File: src/rtl/wb_trace_buffer_pkg.sv
// Shared types for the retire-trace capture unit: entry layout, trigger kinds,
// capture states and the trigger compare helper.
package wb_trace_buffer_pkg;

   localparam int TRACE_XLEN = 32;

   typedef logic [4:0] reg_idx_t;

   typedef enum logic [1:0] {
      TRIG_OFF  = 2'd0,
      TRIG_KEY  = 2'd1,
      TRIG_PC   = 2'd2,
      TRIG_DATA = 2'd3
   } trig_kind_e;

   typedef enum logic [1:0] {
      ARMED  = 2'd0,
      POST   = 2'd1,
      FROZEN = 2'd2
   } trace_state_e;

   localparam logic CH_WB = 1'b0;
   localparam logic CH_ST = 1'b1;

   typedef struct packed {
      logic                  ch;
      logic [TRACE_XLEN-1:0] pc;
      logic [TRACE_XLEN-1:0] key;
      logic [TRACE_XLEN-1:0] data;
   } trace_entry_t;

   function automatic logic trig_hit(input trig_kind_e kind, input trace_entry_t e,
                                     input logic [TRACE_XLEN-1:0] value);
      logic hit;
      hit = 1'b0;
      case (kind)
         TRIG_KEY:  hit = (e.key == value);
         TRIG_PC:   hit = (e.pc == value);
         TRIG_DATA: hit = (e.data == value);
         default:   hit = 1'b0;
      endcase
      return hit;
   endfunction

endpackage

File: src/rtl/wb_trace_buffer_trace_ram.sv
// Trace storage: two write ports at consecutive addresses (a, a+1) so a dual
// retire cycle lands in one edge, plus one registered read port.
module wb_trace_buffer_trace_ram
   import wb_trace_buffer_pkg::*;
#(
   parameter int DEPTH = 16,
   parameter int AW    = $clog2(DEPTH)
) (
   input  logic          clk,
   input  logic          we_a,
   input  logic [AW-1:0] addr_a,
   input  trace_entry_t  din_a,
   input  logic          we_b,
   input  trace_entry_t  din_b,
   input  logic          re,
   input  logic [AW-1:0] rd_addr,
   output trace_entry_t  dout
);

   trace_entry_t  mem [DEPTH];
   logic [AW-1:0] addr_b;

   assign addr_b = addr_a + AW'(1);

   // Reads sample the array before this edge's writes land.
   always_ff @(posedge clk) begin
      if (we_a) mem[addr_a] <= din_a;
      if (we_b) mem[addr_b] <= din_b;
      if (re)   dout        <= mem[rd_addr];
   end

endmodule

File: src/rtl/wb_trace_buffer.sv
// Logic-analyser style capture of MEM_WB writebacks and EX_MEM stores into a
// circular buffer, frozen a fixed number of entries after a trigger match.
//
// state  | meaning
// ARMED  | logging, trigger compare active
// POST   | trigger seen, counting down post-trigger entries
// FROZEN | capture stopped, contents stable for readout
module wb_trace_buffer
   import wb_trace_buffer_pkg::*;
#(
   parameter int XLEN      = TRACE_XLEN,
   parameter int DEPTH     = 16,
   parameter int POST_TRIG = 8
) (
   input  logic                     clk,
   input  logic                     rst,
   input  logic                     wb_valid,
   input  reg_idx_t                 wb_rd,
   input  logic [XLEN-1:0]          wb_data,
   input  logic [XLEN-1:0]          wb_pc,
   input  logic                     st_valid,
   input  logic [XLEN-1:0]          st_addr,
   input  logic [XLEN-1:0]          st_data,
   input  logic [XLEN-1:0]          st_pc,
   input  logic [1:0]               trig_kind,
   input  logic [XLEN-1:0]          trig_value,
   input  logic                     clear,
   input  logic                     rd_en,
   input  logic [$clog2(DEPTH)-1:0] rd_idx,
   output trace_entry_t             rd_entry,
   output logic                     rd_valid,
   output logic                     rd_err,
   output logic [$clog2(DEPTH):0]   count,
   output logic [1:0]               state,
   output logic                     triggered
);

   localparam int AW = $clog2(DEPTH);
   localparam int CW = AW + 1;

   trace_state_e  st_q;
   logic [AW-1:0] wr_ptr;
   logic [CW-1:0] cnt;
   logic [AW-1:0] post_cnt;
   logic          trig_q;
   logic          zero_q;

   trace_entry_t  wb_e, st_e, ram_q;
   trig_kind_e    kind;
   logic          capture, hit_wb, hit_st, rd_oob;
   logic [1:0]    n_wr, post_n;
   logic [CW-1:0] cnt_sum, cnt_nxt;
   logic [AW-1:0] oldest, rd_addr;

   assign kind = trig_kind_e'(trig_kind);
   assign wb_e = '{ch: CH_WB, pc: wb_pc, key: TRACE_XLEN'(wb_rd), data: wb_data};
   assign st_e = '{ch: CH_ST, pc: st_pc, key: st_addr, data: st_data};

   assign capture = (st_q != FROZEN) && !clear;
   assign n_wr    = {1'b0, wb_valid} + {1'b0, st_valid};
   assign hit_wb  = (st_q == ARMED) && wb_valid && trig_hit(kind, wb_e, trig_value);
   assign hit_st  = (st_q == ARMED) && st_valid && trig_hit(kind, st_e, trig_value);
   // A WB trigger makes the same-cycle store the first post entry; an ST
   // trigger is always the younger entry, so nothing after it this cycle.
   assign post_n  = hit_wb ? {1'b0, st_valid} : 2'd0;

   assign cnt_sum = cnt + CW'(n_wr);
   assign cnt_nxt = (cnt_sum > CW'(DEPTH)) ? CW'(DEPTH) : cnt_sum;

   // Full buffer has cnt[AW-1:0] == 0, so oldest collapses to wr_ptr.
   assign oldest  = wr_ptr - cnt[AW-1:0];
   assign rd_addr = oldest + rd_idx;
   assign rd_oob  = ({1'b0, rd_idx} >= cnt);

   wb_trace_buffer_trace_ram #(.DEPTH(DEPTH), .AW(AW)) u_ram (
      .clk     (clk),
      .we_a    (capture && (wb_valid || st_valid)),
      .addr_a  (wr_ptr),
      .din_a   (wb_valid ? wb_e : st_e),
      .we_b    (capture && wb_valid && st_valid),
      .din_b   (st_e),
      .re      (rd_en),
      .rd_addr (rd_addr),
      .dout    (ram_q)
   );

   always_ff @(posedge clk) begin
      if (rst) begin
         st_q     <= ARMED;
         wr_ptr   <= '0;
         cnt      <= '0;
         post_cnt <= AW'(POST_TRIG);
         trig_q   <= 1'b0;
         rd_valid <= 1'b0;
         rd_err   <= 1'b0;
         zero_q   <= 1'b1;
      end else begin
         rd_valid <= rd_en;
         rd_err   <= rd_en && rd_oob;
         if (rd_en) zero_q <= rd_oob;

         if (clear) begin
            st_q     <= ARMED;
            wr_ptr   <= '0;
            cnt      <= '0;
            post_cnt <= AW'(POST_TRIG);
            trig_q   <= 1'b0;
         end else if (capture) begin
            wr_ptr <= wr_ptr + AW'(n_wr);
            cnt    <= cnt_nxt;
            case (st_q)
               ARMED: begin
                  if (hit_wb || hit_st) begin
                     trig_q <= 1'b1;
                     if (AW'(post_n) >= post_cnt) begin
                        st_q <= FROZEN;
                     end else begin
                        st_q     <= POST;
                        post_cnt <= post_cnt - AW'(post_n);
                     end
                  end
               end
               POST: begin
                  if (AW'(n_wr) >= post_cnt) st_q <= FROZEN;
                  else post_cnt <= post_cnt - AW'(n_wr);
               end
               default: st_q <= st_q;
            endcase
         end
      end
   end

   assign rd_entry  = zero_q ? '0 : ram_q;
   assign count     = cnt;
   assign state     = st_q;
   assign triggered = trig_q;

endmodule
File: config.mk
export PLATFORM = asap7
export DESIGN_NAME = wb_trace_buffer
export DESIGN_NICKNAME = d
export VERILOG_FILES = /design/src/rtl/wb_trace_buffer_pkg.sv /design/src/rtl/wb_trace_buffer_trace_ram.sv /design/src/rtl/wb_trace_buffer.sv
export SDC_FILE = /design/constraint.sdc
export NUM_CORES = 2
export LEC_CHECK = 0
export BUFFER_PORTS_ARGS = -buffer_cell BUFx2_ASAP7_75t_R
export CAP_MARGIN = 20
export CELL_PAD_IN_SITES_DETAIL_PLACEMENT = 1
export CELL_PAD_IN_SITES_GLOBAL_PLACEMENT = 1
export CORE_MARGIN = 1.2
export CORE_UTILIZATION = 35
export CORNER = TC
export CTS_CLUSTER_SIZE = 20
export DETAILED_ROUTE_END_ITERATION = 16
export PLACE_DENSITY = 0.7
export SKIP_CTS_REPAIR_TIMING = 1
export SLEW_MARGIN = 20
export SYNTH_ARGS = -nofsm -noshare
export SYNTH_HDL_FRONTEND = slang
export SYNTH_SLANG_ARGS = --single-unit
File: constraint.sdc
# times in ps, capacitances in fF
create_clock -name clk -period 780 [get_ports clk]
set_clock_uncertainty 15 [all_clocks]
set_input_delay 195 -clock clk [delete_from_list [all_inputs] [get_ports clk]]
set_output_delay 195 -clock clk [all_outputs]
set_load 5 [all_outputs]
==> impl_metrics.toml <==
[timing]
slew_violations = 0
setup_viol = 0
rsz0062_at_grt = "no"
timing.final.ws_setup_ps = 122
min_period_over_period_pct = 84.4
layout_min_cycle_time_ps = 658
hold_viol = 0
worst_slew_margin_rel_pct = 17.5
whs_ps = 37.2
worst_pin_slew_ps = 264
finalSetupTns_ps = 0
max_freq_mhz = 1520

[place]
dp_hpwl_um = 29000
dp_cells = 10000
io_buffers = 315
dp_slack_ps = 34.0
post_dp_cell_area_mm2 = 0.00124
gp_congestion = 0.608

[logic_synthesis]
synthAdderAreaFrac_pct = 0.147
ys_ff_latch = 1668
synth_area_leaders = "DFFHQNx1 (39%), AO221x1 (13%), OA211x2 (7.5%), BUFx2 (6.4%), NOR2x1 (6.0%)"
synth_area_mm2 = 0.00124
synth_top_cell_by_area = "DFFHQNx1"
syn_inst = 9834
syn_avg_cell_area_um2 = 0.126
synth_comb_area_leader = "compound AO/OA/AOI/OAI gates"
synth_nets = 10100
synth-seq-area-share_pct = 39.2
synthDistinctLibCells = 36
synth_compound_area_share_pct = 30.3
synth.top_cell.area_share_pct = 39.2
yosys_warnings = 1
synthXorXnorAreaFrac_pct = 0.710
synthSimpleGateAreaFrac_pct = 18.7

[cts]
numCtsBuffers = 101
clk_pin_slew_ps = 16
cts.sinks = 1668
cts_root_buffer = "BUFx16f"
cts_max_path_buffers = 4
cts_tree = "done"
insertion_delay_ps = 128
h-tree-depth = 3

[detailed_routing]
viasPerCell = 10.4
via_count = 105000
post_drt_wl_per_cell_um = 4.83
drtAntennaViolNets = 0
drtIter0Drc = 4645
drc = 0
firstDrtPassIters = 8
routed_wirelength_um = 49100

[grt]
grt_pass1_vias = 90400
grt.total_usage_pct = 14.5
grt_overflow = 0
grt_max_degree = 92
grt_pass1_wl_um = 65700

[worst_setup_path]
cp.arrival_ps = 746
critPathBufInv = 4
cp-start-kind = "flip-flop"
cpPeakStageDelay_ps = 97
criticalPathCategory = "flip-flop to flip-flop"
critPathMaxFanout = 38
r2r_slack_ps = 122
crit_path_cell_trace = "FAx1, INVx1, FAx1, INVx1, FAx1, XNOR2x2, XNOR2x2, XNOR2x2, BUFx6f, BUFx3, OA211x2, OR3x1, AND3x1, AOI21x1"
critical_path_required_ps = 868
crit_family = "XOR/XNOR gates"
endpoint_kind = "flip-flop"
crit_slowest_cell = "DFFHQNx1"

[floorplanning]
die_h_um = 62.0
ioPinCount = 316
initial_core_util_pct = 35.1
die-area_mm2 = 0.00384
coreArea_mm2 = 0.00353
num_rows = 220
dieWidth_um = 62.0

[final_layout]
finalNonFillerCells = 10200
final_common_cell = "DFFHQNx1"
fin_nets = 9680
syn2layout_area_growth_pct = 3.86
most-common-layout-cells = "DFFHQNx1 (1667), INVx1 (1287), AO221x1 (1105)"
num_antenna_cells = 0
fin_util_pct = 36.5
filler_cell_count = 19600
drive_above_1_share_pct = 24.2
final_area_mm2 = 0.00129

[pwr]
p_total_mw = 7.46
power_density_mw_per_mm2 = 5780
p_leak_nw = 1150
ir_drop_uv = 2400

[job]
max-cap-violations = 0

[run_status]
status = "completed"

[min_path]
hp-class = "flip-flop to flip-flop"
-- Yosys cell counts (all sizes together) --
cell and instances:
OR4 8, OR5 1, AOI21 116, OR3 221
AND4 15, XNOR2 35, AO32 435, AOI22 7
AO22 8, OA211 800, AO221 1105, AND2 642
MAJ 3, AO31 3, BUF 1090, INV 1291
OA21 12, OA22 3, OR2 9, AND3 418
AO21 567, NAND3 12, OA31 1, NAND2 460
AOI211 4, DFFHQN 1668, XOR2 20, AO211 1
FA 7, OAI22 4, AND5 8, NOR2 845
OAI21 15
-- per-layer routing --
metal | GRT usage, % | wire length (um) | part of all wire (%)
M5 | 4.89 | 2750 | 5.6
M6 | 0.124 | 96 | 0.20
M4 | 6.20 | 8480 | 17
M7 | 0.0372 | 22 | 0.045
M2 | 30.9 | 14900 | 30
M3 | 29.0 | 22800 | 46
-- report_power, final --
| part | switching [mW] | total, mW | leakage, nW | internal, mW |
|---|---|---|---|---|
| registers | 0.187 | 3.16 | 366 | 2.97 |
| logic | 1.02 | 1.99 | 704 | 0.964 |
| clock network | 0.947 | 2.32 | 77.6 | 1.37 |
| total | 2.15 | 7.46 | 1150 | 5.30 |
-- cells by family after synthesis --
| group | Yosys count |
|---|---|
| adder cells (fa/ha/maj) | 10 |
| AO/OA/AOI/OAI | 3081 |
| buffers and inverters | 2381 |
| AND/OR/NAND/NOR | 2639 |
| XOR/XNOR | 55 |
| flip-flops | 1668 |
-- worst register-to-register path, stage delays in order, from the launching register on --
cell and delay, ps:
DFFHQNx1 97, FAx1 61, INVx1 24, FAx1 28
INVx1 19, FAx1 28, XNOR2x2 41, XNOR2x2 40
XNOR2x2 47, BUFx6f 24, BUFx3 43, OA211x2 112
OR3x1 30, AND3x1 20, AOI21x1 13
-- worst paths after layout --
kind / start / to / cells past startpoint
worst min-delay path: u_ram.dout[63] / u_ram.dout[63] / 1
worst max register to register: wr_ptr[1] / u_ram.dout[59] / 14
worst min register to register: u_ram.dout[63] / u_ram.dout[63] / 1
worst max-delay path: wr_ptr[1] / u_ram.dout[59] / 14
-- state kept, by name, summed over array words and instances, names as in the netlist, 2 cells and up --
register	count
u_ram.mem	1552
u_ram.dout	97
count	5
post_cnt	4
wr_ptr	4
state	2
-- area by class of cell --
cell class                      instances  area [um2]  area share (%)
Timing Repair Buffer                  617        58.8            4.56
Clock inverter                          5        1.36           0.105
Inverter                             1291        56.6            4.39
Tap cell                              662        19.3            1.50
Clock buffer                          139        47.9            3.71
Sequential cell                      1668         486            37.7
Multi-Input combinational cell       5785         619            48.0
Note: power is estimated with default switching activity, not from simulation.
